<file path="src/rtl/fetch_ram_wr_ctrl.sv">
// Write-side controller for the fetch buffer RAM: turns 4-pixel beats into half-word writes,
// lower half first, and pulses done_o once all 2*N beats of a load have been written.
module fetch_ram_wr_ctrl #(
  parameter int unsigned ADDR_W      = 8,
  parameter int unsigned CNT_W       = 9,
  parameter int unsigned PIXEL_WIDTH = 8
) (
  input  logic                     clk,
  input  logic                     rst,
  input  logic                     start_i,
  input  logic [ADDR_W-1:0]        base_addr_i,
  input  logic [7:0]               word_num_i,
  input  logic                     abort_i,
  input  logic                     in_valid_i,
  input  logic [PIXEL_WIDTH*4-1:0] in_data_i,
  output logic                     in_ready_o,
  output logic [1:0]               wr_we_o,
  output logic [ADDR_W-1:0]        wr_addr_o,
  output logic [PIXEL_WIDTH*8-1:0] wr_data_o,
  output logic                     busy_o,
  output logic                     done_o
);

  typedef enum logic [1:0] {StIdle, StLoad, StDone} state_e;

  state_e                   state_q, state_d;
  logic [CNT_W-1:0]         cnt_q, cnt_d;
  logic [CNT_W-1:0]         last_idx;
  logic [ADDR_W-1:0]        base_q, base_d;
  logic [7:0]               num_q, num_d;
  logic [1:0]               we_q, we_d;
  logic [ADDR_W-1:0]        addr_q, addr_d;
  logic [PIXEL_WIDTH*8-1:0] data_q, data_d;
  logic                     accept;

  assign in_ready_o = (state_q == StLoad) && !abort_i;
  assign accept     = in_valid_i && in_ready_o;
  // Index of the final beat, 2*N-1; only meaningful while in StLoad where N != 0.
  assign last_idx   = CNT_W'({num_q, 1'b0}) - CNT_W'(1);

  always_comb begin
    state_d = state_q;
    cnt_d   = cnt_q;
    base_d  = base_q;
    num_d   = num_q;
    we_d    = 2'b00;
    addr_d  = addr_q;
    data_d  = data_q;
    unique case (state_q)
      StIdle: begin
        if (start_i) begin
          base_d  = base_addr_i;
          num_d   = word_num_i;
          cnt_d   = '0;
          state_d = (word_num_i == 8'd0) ? StDone : StLoad;
        end
      end
      StLoad: begin
        if (abort_i) begin
          state_d = StIdle;
        end else if (accept) begin
          // Even beats fill the lower half, odd beats the upper half of the same word.
          we_d   = cnt_q[0] ? 2'b10 : 2'b01;
          addr_d = base_q + ADDR_W'(cnt_q >> 1);
          data_d = {2{in_data_i}};
          cnt_d  = cnt_q + CNT_W'(1);
          if (cnt_q == last_idx) begin
            state_d = StDone;
          end
        end
      end
      StDone: begin
        state_d = StIdle;
      end
      default: begin
        state_d = StIdle;
      end
    endcase
  end

  always_ff @(posedge clk or posedge rst) begin
    if (rst) begin
      state_q <= StIdle;
      cnt_q   <= '0;
      base_q  <= '0;
      num_q   <= '0;
      we_q    <= 2'b00;
      addr_q  <= '0;
      data_q  <= '0;
    end else begin
      state_q <= state_d;
      cnt_q   <= cnt_d;
      base_q  <= base_d;
      num_q   <= num_d;
      we_q    <= we_d;
      addr_q  <= addr_d;
      data_q  <= data_d;
    end
  end

  assign busy_o    = (state_q != StIdle);
  assign done_o    = (state_q == StDone);
  assign wr_we_o   = we_q;
  assign wr_addr_o = addr_q;
  assign wr_data_o = data_q;

endmodule

</file>
<file path="config.mk">
export PLATFORM = ihp-sg13g2
export DESIGN_NAME = fetch_ram_wr_ctrl
export DESIGN_NICKNAME = d
export VERILOG_FILES = /design/src/rtl/fetch_ram_wr_ctrl.sv
export SDC_FILE = /design/constraint.sdc
export NUM_CORES = 1
export LEC_CHECK = 0
export BUFFER_PORTS_ARGS = -buffer_cell sg13g2_buf_2
export CAP_MARGIN = 20
export CELL_PAD_IN_SITES_DETAIL_PLACEMENT = 0
export CELL_PAD_IN_SITES_GLOBAL_PLACEMENT = 2
export CORE_MARGIN = 20
export CORE_UTILIZATION = 36
export DETAILED_ROUTE_END_ITERATION = 8
export PLACE_DENSITY_LB_ADDON = 0.1
export SLEW_MARGIN = 20
export SYNTH_ARGS = -nofsm -noshare
export SYNTH_HDL_FRONTEND = slang
export SYNTH_SLANG_ARGS = --single-unit
</file>
<file path="constraint.sdc">
create_clock -name clk -period 3.2 [get_ports clk]
set_clock_uncertainty 0.2 [all_clocks]
set_input_delay 0.96 -clock clk [delete_from_list [all_inputs] [get_ports clk]]
set_output_delay 0.96 -clock clk [all_outputs]
set_load 0.1 [all_outputs]
</file>
Yosys cells after proc, flatten, opt, wreduce, memory -nomap -nowiden. Index checks and enable logic that the tools add are counted.

Register bits after elaboration: 101. Input bits: 53. Output and inout port bits: 77. Word-level logic and storage cells: 44.

Add/subtract/negate cells: 3. Eq/ne operators: 8. Muxes and demuxes: 14. Bitwise logic cells: 1. Reductions and logical operators: 11.

Operators by type and width (count): 9-bit two-way mux (3); 2-bit two-way mux (9); 9-bit case mux with 2 select lines (1); 9-bit by 1-bit adder with 9-bit output (second input constant) (1); 9-bit equality test (1); 9-bit by 1-bit subtractor with 9-bit output (second input constant) (1); 8-bit adder (1); 8-bit logical NOT (1); 2-bit inequality test (second input constant) (3); 3-bit AND reduction (2); 2-bit case mux with 2 select lines (1); 4-bit AND reduction (1); 2-bit nonzero test (2); 3-bit by 2-bit inequality test with 1-bit output (second input constant) (1); 3-bit inequality test (second input constant) (1); 2-bit by 1-bit equality test with 1-bit output (second input constant) (1); 2-bit equality test (second input constant) (1); 1-bit logical AND (2); 2-bit logical NOT (1); 2-bit AND reduction (1); 1-bit logical NOT (1); 1-bit inverter (1).

Depth between registers and ports, before layout. Gate-level depths: netlist of run 1.

Depth in word-level cells: 6. Depth in mapped cells: 7. Mapped depth without buffers: 5.

Least setup slack after synthesis of run 1. OpenSTA, ideal clock, no wires.

Kind: input-to-output. Start: in abort_i. End: out in_ready_o. Arrival time: 1.485 ns. Data required time: 2.040 ns. Slack: 0.555 ns. Stages: 3. Buffers on the path: 0. Path through: nor2_1 -> nand2_1 -> inv_1.

Cells in the longest elaborated chain, start to end: 2.

RTL lines: start: declaration (line 13) `input logic abort_i,`; 1-bit logical NOT (line 36) `assign in_ready_o = (state_q == StLoad) && !abort_i;`; 1-bit logical AND (line 36); end: declaration (line 16) `output logic in_ready_o,`.

Every way passes these cells.

Worst setup path after layout of run 1. Ends and elaborated chain as after synthesis.

==> results of run 1 <==
-- cell usage in the layout (no fill, tap or decap), types with 3 or more instances in the layout --
cell and instances:
a21oi_1 7, a221oi_1 3, a22oi_1 7, and2_1 6
and3_1 6, buf_1 27, buf_2 129, buf_8 16
dfrbpq_1 69, inv_1 16, mux2_1 49, nand2_1 14
nand2b_1 4, nand3_1 8, nand4_1 7, nor2_1 19
nor2b_1 4, nor3_1 4, o21ai_1 10, or2_1 4
or3_1 3, or4_1 3, xnor2_1 16, xor2_1 11
-- layer usage --
metal | up-vias | part of all wire | track usage
Metal5 | - | 0 | 0
Metal4 | 0 | 0.0062 | 0
Metal3 | 12 | 0.47 | 0.0970
Metal2 | 1080 | 0.53 | 0.139
Metal1 | 1377 | - | -
-- layout make-up --
type,count,area (sq um)
clock buffers,17,392
flip-flops and latches,69,3380
multi-input cells,193,2410
clock inverters,11,59.9
repair buffers,156,1370
inverters,5,27.2
fillers,1019,9210
-- power by group through the flow --
stage	logic (uW)	clock network [uW]	registers, uW
global placement	1470	0	1550
finish	1460	633	1540
global route	1510	690	1570
floorplan	690	0	2080
detailed placement	1470	0	1560
CTS	1470	652	1550
-- per-stage QoR --
| step | instance area, sq um | std cells | utilization | power (uW) | hold slack [ns] |
|---|---|---|---|---|---|
| 2_1_floorplan | 6230 | 314 | - | 2770 | 0.0886 |
| 3_3_place_gp | 7180 | 423 | 0.427 | 3020 | 0.0726 |
| 3_5_place_dp | 7180 | 423 | 0.427 | 3030 | 0.0780 |
| 4_1_cts | 7640 | 451 | 0.453 | 3670 | 0.0893 |
| 5_1_grt | 7640 | 451 | 0.453 | 3770 | 0.120 |
| 6_report | 7640 | 451 | 0.453 | 3630 | 0.0853 |
-- path summary, 6_finish.rpt --
kind / to
max: in_ready_o
min: wr_addr_o[3]$_DFFE_PP0P_
max reg2reg: wr_addr_o[7]$_DFFE_PP0P_
min reg2reg: wr_addr_o[3]$_DFFE_PP0P_
max in group asynchronous: num_q[0]$_DFFE_PP0P_
min in group asynchronous: wr_data_o[39]$_DFFE_PP0P_
-- cell families after synthesis --
| kind of cell | count (synthesis) | share of synthesized area |
|---|---|---|
| AND/OR/NAND/NOR | 87 | 0.130 |
| multiplexers | 50 | 0.146 |
| AO/OA/AOI/OAI | 29 | 0.0480 |
| flip-flops | 69 | 0.543 |
| buffers and inverters | 52 | 0.0702 |
| XOR/XNOR | 27 | 0.0629 |
-- critical path, cell delays in order --
cell and delay, ns:
buf_2 0.06, nor2_1 0.12, nand2_1 0.12, inv_1 0.05, buf_2 0.21
-- state kept, by name, summed over array words and instances, names as in the netlist --
name and count:
cnt_q 9, num_q 8, state_q 2, wr_we_o 2, wr_addr_o 8, base_q 8
wr_data_o 32
-- cells in the mapped netlist, drive strengths merged, types with 7 or more instances --
cell type | number | area [sq um]
nand4 | 7 | 76.2
xnor2 | 16 | 232
xor2 | 11 | 160
o21ai | 10 | 90.7
nor2 | 19 | 138
mux2 | 50 | 909
nand3 | 8 | 72.6
a22oi | 7 | 75.9
dfrbpq | 69 | 3380
a21oi | 7 | 63.5
buf | 47 | 410
nand2 | 14 | 102
==> flow_summary_export.csv, run 1 <==
group,metric,value,unit
floorplanning,die-area,29400,sq um
pwr,power_switching,1500,uW
detailed_routing,metal3_length,5750,um
clocking,cts-hold-fix-buffers,0,
placed_design,place_congestion,0.509,
setup_path,startpoint,"abort_i",
placed_design,dpl_worst_slack,0.514,ns
status,status,"complete, but fails checks",
global_route,grt_max_degree,17,
timing,setup_ws,0.519,ns
setup_path,cp-end-kind,"primary output",
timing,setup_viol,0,
setup_path,worstPathMaxFanout,4,
pwr,seqPwrFrac,0.425,
detailed_routing,wl,12300,um
clocking,cts.clk_slew.worst_paths,0.03,ns
clocking,htreeDepth,4,
clocking,cts.sinks,69,
detailed_routing,firstDrtPassIters,4,
global_route,grt_pass1_wl,18500,um
synthesis,yosys_warnings,1,
setup_path,startpoint_type,"input pin",
setup_path,cp_data_arrival_time,1.52,ns
setup_path,r2r_cells,5,
clocking,cts_setup_buffers,0,
clocking,cts_tree,"built",
finish,area_growth,22.6,%
timing,final-hold-violation-count,0,
detailed_routing,route.antenna.remaining_nets,0,
setup_path,rr_startpoint,"cnt_q[2]$_DFFE_PP0P_",
timing,report.final.slew_viol_count,0,
finish,drive_gt1_frac,0.330,
floorplanning,die_h,172,um
flow_run,drv_cap,0,
setup_path,regToRegSetupSlack,1.64,ns
floorplanning,initial_core_util,0.370,
global_route,grt_overflow,0,
synthesis,synth_seq_cells,69,
synthesis,synthFlopType,"dfrbpq_1",
placed_design,numPortBuffers,129,
timing,fin_crit,2.68,ns
detailed_routing,wl_metal4,76,um
clocking,cts_buffer_depth,2,
pwr,ir_drop,0.00494,V
timing,final.setup.tns,0,ns
finish,fin_nets,495,
floorplanning,taps,0,
global_route,antenna_found_initial,0,
floorplanning,core_area,16800,sq um
global_route,first_global_vias,2710,
clocking,clk-insertion-delay-late,0.33,ns
synthesis,synthCells,314,
floorplanning,fp.dieW,172,um
pwr,p_int,2130,uW
pwr,leakage,0.619,uW
synthesis,yosysUniqueCellTypes,31,
synthesis,seq_area_frac_synth,0.543,
pwr,p_clk_frac,0.174,
finish,antenna_cells,0,
timing,fin_crit_sh,0.838,
synthesis,syn_area_per_cell,19.8,sq um
synthesis,synth_area,6230,sq um
timing,relSlewSlack,0.817,
timing,rsz0062_at_grt,"no",
detailed_routing,via_count,2469,
clocking,cts_root_buf,"buf_4",
floorplanning,rows,34,
timing,drv_fanout,1,
pwr,combPwrFrac,0.401,
floorplanning,io_pins,130,
placed_design,place_hpwl,9880,um
detailed_routing,wl_metal2,6480,um
pwr,switching_share,0.412,
timing,max_freq,0.373,GHz
clocking,cts_buffers,17,
status,violations,"max-fanout violations",
detailed_routing,via_per_inst,5.47,
global_route,grt_usage,0.0578,
worst_hold_path,hold_start,"wr_addr_o[3]$_DFFE_PP0P_",
detailed_routing,first_iter_violations,75,
pwr,powerDensity,476,nW/um^2
setup_path,crit_required,2.04,ns
synthesis,syn-num-nets,367,
detailed_routing,wl_per_cell,27.3,um
clocking,ctsResizeCount,0,
worst_hold_path,min_path_cells,2,
detailed_routing,drc,0,
worst_hold_path,hold_class,"reg -> reg",
setup_path,worstSetupPathType,"in -> out",
timing,tightest_slew,0.458,ns
Note: power is estimated with default switching activity, not from simulation.
==> inputs of run 2 (changes only) <==
--- a/config.mk
+++ b/config.mk
@@ -10,7 +10,7 @@
 export CELL_PAD_IN_SITES_DETAIL_PLACEMENT = 0
 export CELL_PAD_IN_SITES_GLOBAL_PLACEMENT = 2
 export CORE_MARGIN = 20
-export CORE_UTILIZATION = 36
+export CORE_UTILIZATION = 30
 export DETAILED_ROUTE_END_ITERATION = 8
 export PLACE_DENSITY_LB_ADDON = 0.1
 export SLEW_MARGIN = 20
==> constraint.sdc (replaced) <==
create_clock -name clk -period 2.2 [get_ports clk]
set_clock_uncertainty 0.2 [all_clocks]
set_input_delay 0.66 -clock clk [delete_from_list [all_inputs] [get_ports clk]]
set_output_delay 0.66 -clock clk [all_outputs]
set_load 0.1 [all_outputs]
==> run 2 against run 1 <==
  * The flow still finishes with violations (max-fanout violations)
  * First-iteration DRC count decreased by 39%
  * Via count is 1.6% higher
  * Combinational power grew 46%
  * Critical endpoint unchanged
  * Largest cell class unchanged
  * Highest routed layer unchanged
==> flow_summary_export.csv, run 2 (synthesis gave the netlist of run 1 again) <==
group,metric,value,unit
setup_path,regToRegSetupSlack,0.61,ns
floorplanning,fp.dieW,184,um
detailed_routing,wl,13200,um
detailed_routing,via_count,2509,
floorplanning,taps,0,
finish,mostFrequentLayoutCell,"buf_2",
timing,fin_crit,2.02,ns
detailed_routing,firstDrtPassIters,4,
global_route,grt_max_degree,17,
detailed_routing,via_per_inst,5.55,
clocking,cts_buffer_depth,2,
timing,drv_fanout,1,
setup_path,crit_required,1.34,ns
timing,tightest_slew,0.445,ns
placed_design,dpl_worst_slack,0.168,ns
floorplanning,core_area,20100,sq um
global_route,grt_pass1_wl,20000,um
finish,antenna_cells,0,
floorplanning,initial_core_util,0.310,
global_route,grt_usage,0.0534,
setup_path,worst_path_max_delay_cell,"buf_2",
setup_path,r2r_cells,5,
clocking,cts.sinks,69,
clocking,clk-insertion-delay-late,0.29,ns
floorplanning,io_pins,130,
setup_path,cpPeakStageDelay,0.21,ns
finish,area_growth,29.0,%
setup_path,cp.depth,5,
placed_design,numPortBuffers,129,
timing,setup_ws,0.178,ns
clocking,cts_tree,"built",
clocking,cts_buffers,17,
global_route,grt_util_metal2,0.127,
timing,final-hold-violation-count,0,
global_route,first_global_vias,2814,
global_route,antenna_found_initial,0,
clocking,cts_root_buf,"buf_8",
floorplanning,die-area,33900,sq um
finish,fin_nets,496,
status,status,"complete, but fails checks",
timing,fin_crit_sh,0.919,
placed_design,place_congestion,0.541,
detailed_routing,drc,0,
setup_path,startpoint_type,"input pin",
global_route,grt_overflow,0,
setup_path,startpoint,"abort_i",
setup_path,crit_chain,"buf_2, nor2_1, nand2_1, inv_1, buf_2",
setup_path,crit_buf_inv,3,
finish,layout_common_cells,"136 x buf_2, 69 x dfrbpq_1, 49 x mux2_1",
finish,drive_gt1_frac,0.350,
timing,report.final.slew_viol_count,0,
placed_design,dp_cells,424,
global_route,grt_use_metal4,0,
setup_path,worstPathMaxFanout,3,
timing,final.setup.tns,0,ns
clocking,cts.clk_slew.worst_paths,0.03,ns
pwr,powerDensity,740,nW/um^2
setup_path,reg2reg_to,"wr_addr_o[7]$_DFFE_PP0P_",
pwr,finalPower,5940,uW
clocking,ctsResizeCount,0,
setup_path,cp_common_cell,"buf_2",
finish,regArea,3380,sq um
clocking,cts-hold-fix-buffers,0,
finish,layout.cells.non_filler,452,
timing,max_freq,0.494,GHz
pwr,ir_drop,0.00597,V
placed_design,place_hpwl,10600,um
setup_path,cp_data_arrival_time,1.16,ns
floorplanning,die_h,184,um
setup_path,critical_path.endpoint,"in_ready_o",
finish,multi_input_area,2410,sq um
finish,num-fill-cells,1253,
clocking,cts_setup_buffers,0,
setup_path,cp-end-kind,"primary output",
setup_path,path_delay_family,"buffers and inverters",
timing,relSlewSlack,0.823,
finish,largest_reg_flops,32,
detailed_routing,wl_per_cell,29.3,um
flow_run,drv_cap,0,
setup_path,rr_startpoint,"cnt_q[2]$_DFFE_PP0P_",
floorplanning,rows,37,
setup_path,worstSetupPathType,"in -> out",
global_route,grt_busiest_layer,"Metal2",
timing,setup_viol,0,
pwr,leakage,0.807,uW
timing,rsz0062_at_grt,"no",
clocking,htreeDepth,4,
detailed_routing,route.antenna.remaining_nets,0,
global_route,metal3_usage,0.0906,
worst_hold_path,hold_class,"reg -> reg",
status,violations,"max-fanout violations",
detailed_routing,first_iter_violations,46,
==> run 2: cell types whose count changed in the layout (fill, tap and decap cells not counted), sizes merged <==
| cell | delta |
|---|---|
| buf | +1 |
==> run 2: worst min-delay path by stage <==
stage | start | to | slack (ns) | depth (start not counted)
3_5_place_dp | wr_addr_o[4]$_DFFE_PP0P_ | wr_addr_o[4]$_DFFE_PP0P_ | 0.08 | 2
6_report | wr_addr_o[4]$_DFFE_PP0P_ | wr_addr_o[4]$_DFFE_PP0P_ | 0.08 | 2
5_1_grt | wr_addr_o[4]$_DFFE_PP0P_ | wr_addr_o[4]$_DFFE_PP0P_ | 0.09 | 2
2_1_floorplan | cnt_q[0]$_DFFE_PP0P_ | wr_we_o[0]$_DFF_PP0_ | 0.09 | 1
4_1_cts | wr_addr_o[4]$_DFFE_PP0P_ | wr_addr_o[4]$_DFFE_PP0P_ | 0.09 | 2
3_3_place_gp | wr_addr_o[2]$_DFFE_PP0P_ | wr_addr_o[2]$_DFFE_PP0P_ | 0.07 | 2
==> run 2: worst reg2reg max path, stage delays in order, from the launching register on <==
cell and delay [ns]:
dfrbpq_1 0.28, a22oi_1 0.13, or2_1 0.15, a221oi_1 0.40, or4_1 0.21, nand4_1 0.09
==> run 2: report_power, final <==
group          internal, uW  switching [uW]  total, uW
Sequential             2090             156       2250
Combinational           458            1670       2130
Clock                  1100             461       1560
==> run 2: final cells by class <==
type                       instances  area share
inverter                           5     0.00362
multi-input combinational        193       0.300
clock buffer                      17      0.0933
sequential                        69       0.421
clock inverter                    11     0.00746
timing repair buffer             157       0.175
==> run 2: through the flow <==
stage,util,hold WS [ns],area [sq um]
after floorplan,-,0.0886,6230
after global placement,0.360,0.0738,7220
after detailed placement,0.360,0.0791,7220
after CTS,0.400,0.0870,8030
after global routing,0.400,0.0939,8030
final,0.400,0.0825,8030
==> run 2: metal layers <==
layer	vias to the layer above	routed length (um)
Metal5	-	0
Metal4	0	14
Metal3	6	6160
Metal2	1127	7050
Metal1	1376	-
==> inputs of run 3 (changes only) <==
--- a/config.mk
+++ b/config.mk
@@ -10,8 +10,10 @@
 export CELL_PAD_IN_SITES_DETAIL_PLACEMENT = 0
 export CELL_PAD_IN_SITES_GLOBAL_PLACEMENT = 2
 export CORE_MARGIN = 20
-export CORE_UTILIZATION = 30
+export CORE_UTILIZATION = 31
+export CTS_BUF_LIST = sg13g2_buf_4 sg13g2_buf_8
 export DETAILED_ROUTE_END_ITERATION = 8
+export MAX_ROUTING_LAYER = Metal4
 export PLACE_DENSITY_LB_ADDON = 0.1
 export SLEW_MARGIN = 20
 export SYNTH_ARGS = -nofsm -noshare
==> run 3 against run 2 <==
  * First-iteration DRC count grew 20%
  * Fmax grew 0.50%
  * Register-to-register slack lost 0.04 ns
  * Combinational power hardly changed
  * Non-clock buffer count grew 2
  * Count of clock-buffer cells in the layout is the same
  * The flow still finishes with violations (max-fanout violations)
  * Highest routed layer unchanged
  * Routed wire length increased by 1.6%
  * Via count grew 0.36%
  * Global-route usage up 2.5 points
  * Total power decreased by 10%
  * Critical path depth did not move
  * Worst setup slack better by 0.010 ns
==> flow_summary_export.csv, run 3 (synthesis gave the netlist of run 1 again) <==
group,metric,value,unit
status,status,"complete, but fails checks",
status,violations,"max-fanout violations",
clocking,htreeDepth,4,
placed_design,numPortBuffers,129,
detailed_routing,drc,0,
setup_path,rr_startpoint,"cnt_q[2]$_DFFE_PP0P_",
detailed_routing,route.antenna.remaining_nets,0,
pwr,seqPwrFrac,0.422,
timing,report.final.slew_viol_count,0,
global_route,grt_pass1_wl,20500,um
worst_hold_path,hold_class,"reg -> reg",
setup_path,startpoint_type,"input pin",
timing,drv_fanout,1,
finish,drive_gt1_frac,0.346,
pwr,p_int,3130,uW
timing,fin_crit,2.01,ns
setup_path,regToRegSetupSlack,0.57,ns
finish,fin_nets,498,
placed_design,place_congestion,0.696,
global_route,grt_max_degree,17,
detailed_routing,wl,13400,um
pwr,finalPower,5330,uW
pwr,ir_drop,0.00869,V
floorplanning,core_area,19200,sq um
floorplanning,fp.dieW,182,um
detailed_routing,wl_per_cell,29.6,um
finish,num-fill-cells,1203,
global_route,first_global_vias,2889,
global_route,grt_overflow,0,
finish,antenna_cells,0,
timing,fin_crit_sh,0.915,
setup_path,cp-end-kind,"primary output",
clocking,cts_buffers,17,
timing,relSlewSlack,0.823,
setup_path,startpoint,"abort_i",
detailed_routing,via_per_inst,5.55,
clocking,cts_setup_buffers,0,
clocking,cts.clk_slew.worst_paths,0.03,ns
detailed_routing,first_iter_violations,55,
finish,largest_reg_flops,32,
pwr,powerDensity,691,nW/um^2
detailed_routing,via_count,2518,
clocking,clk-insertion-delay-late,0.23,ns
floorplanning,die-area,33000,sq um
finish,area_growth,23.7,%
pwr,leakage,0.761,uW
setup_path,worstPathMaxFanout,3,
timing,final.setup.tns,0,ns
pwr,p_clk_frac,0.177,
timing,final-hold-violation-count,0,
setup_path,cp_data_arrival_time,1.15,ns
pwr,combPwrFrac,0.400,
global_route,grt_usage,0.0783,
clocking,cts_root_buf,"buf_8",
floorplanning,die_h,182,um
floorplanning,rows,36,
floorplanning,initial_core_util,0.324,
timing,rsz0062_at_grt,"no",
timing,tightest_slew,0.445,ns
floorplanning,taps,0,
clocking,cts-hold-fix-buffers,0,
finish,layout_common_cells,"133 x buf_2, 69 x dfrbpq_1, 49 x mux2_1",
placed_design,place_hpwl,10800,um
timing,max_freq,0.497,GHz
clocking,cts.sinks,69,
clocking,ctsResizeCount,0,
flow_run,drv_cap,0,
finish,mostFrequentLayoutCell,"buf_2",
clocking,cts_buffer_depth,2,
clocking,cts_tree,"built",
pwr,switching_share,0.413,
global_route,antenna_found_initial,0,
floorplanning,io_pins,130,
detailed_routing,firstDrtPassIters,4,
worst_hold_path,hold_start,"wr_addr_o[4]$_DFFE_PP0P_",
timing,setup_viol,0,
pwr,power_switching,2200,uW
setup_path,crit_required,1.34,ns
setup_path,worstSetupPathType,"in -> out",
-- run 3: changes by cell type in the layout (fill, tap and decap cells not counted) --
cell	change
buf_16	-16
buf_8	+16
buf_1	+3
buf_2	-3
buf_4	+2
-- run 3: path summary, 6_finish.rpt --
kind / endpoint / depth (start not counted)
max reg2reg: wr_addr_o[7]$_DFFE_PP0P_ / 5
max: in_ready_o / 5
max in group asynchronous: wr_data_o[43]$_DFFE_PP0P_ / 4
min: wr_addr_o[4]$_DFFE_PP0P_ / 2
min in group asynchronous: wr_data_o[36]$_DFFE_PP0P_ / 2
min reg2reg: wr_addr_o[4]$_DFFE_PP0P_ / 2
-- run 3: critical path: stages --
cell	delay [ns]
buf_2	0.06
nor2_1	0.07
nand2_1	0.10
inv_1	0.05
buf_2	0.21
-- run 3: power groups by stage --
stage	sequential (uW)	combinational, uW	clock, uW
floorplan	3020	1000	0
global placement	2270	2150	0
detailed placement	2270	2150	0
CTS	2260	2160	976
global route	2290	2220	1030
finish	2250	2130	945
-- run 3: layout make-up --
class	instances	area [sq um]	area share
Sequential cell	69	3380	0.439
Multi-Input combinational cell	193	2410	0.313
Timing Repair Buffer	159	1430	0.185
Clock buffer	17	401	0.0520
Clock inverter	11	59.9	0.00777
Inverter	5	29.0	0.00377
-- run 3: layer usage --
| layer | vias up | GRT usage | wire [um] |
|---|---|---|---|
| Metal1 | 1381 | - | - |
| Metal2 | 1131 | 0.130 | 6790 |
| Metal3 | 6 | 0.0984 | 6630 |
| Metal4 | 0 | 0 | 9 |
| Metal5 | - | - | 0 |
-- run 3: metrics by stage --
| stage | hold slack (ns) | instances | instance area [sq um] | util | worst slack (ns) |
|---|---|---|---|---|---|
| floorplan | 0.0886 | 314 | 6230 | - | 0.155 |
| global placement | 0.0782 | 426 | 7240 | 0.377 | 0.185 |
| detailed placement | 0.0783 | 426 | 7240 | 0.377 | 0.178 |
| CTS | 0.0871 | 454 | 7710 | 0.401 | 0.177 |
| global route | 0.102 | 454 | 7710 | 0.401 | 0.129 |
| finish | 0.0824 | 454 | 7710 | 0.401 | 0.188 |
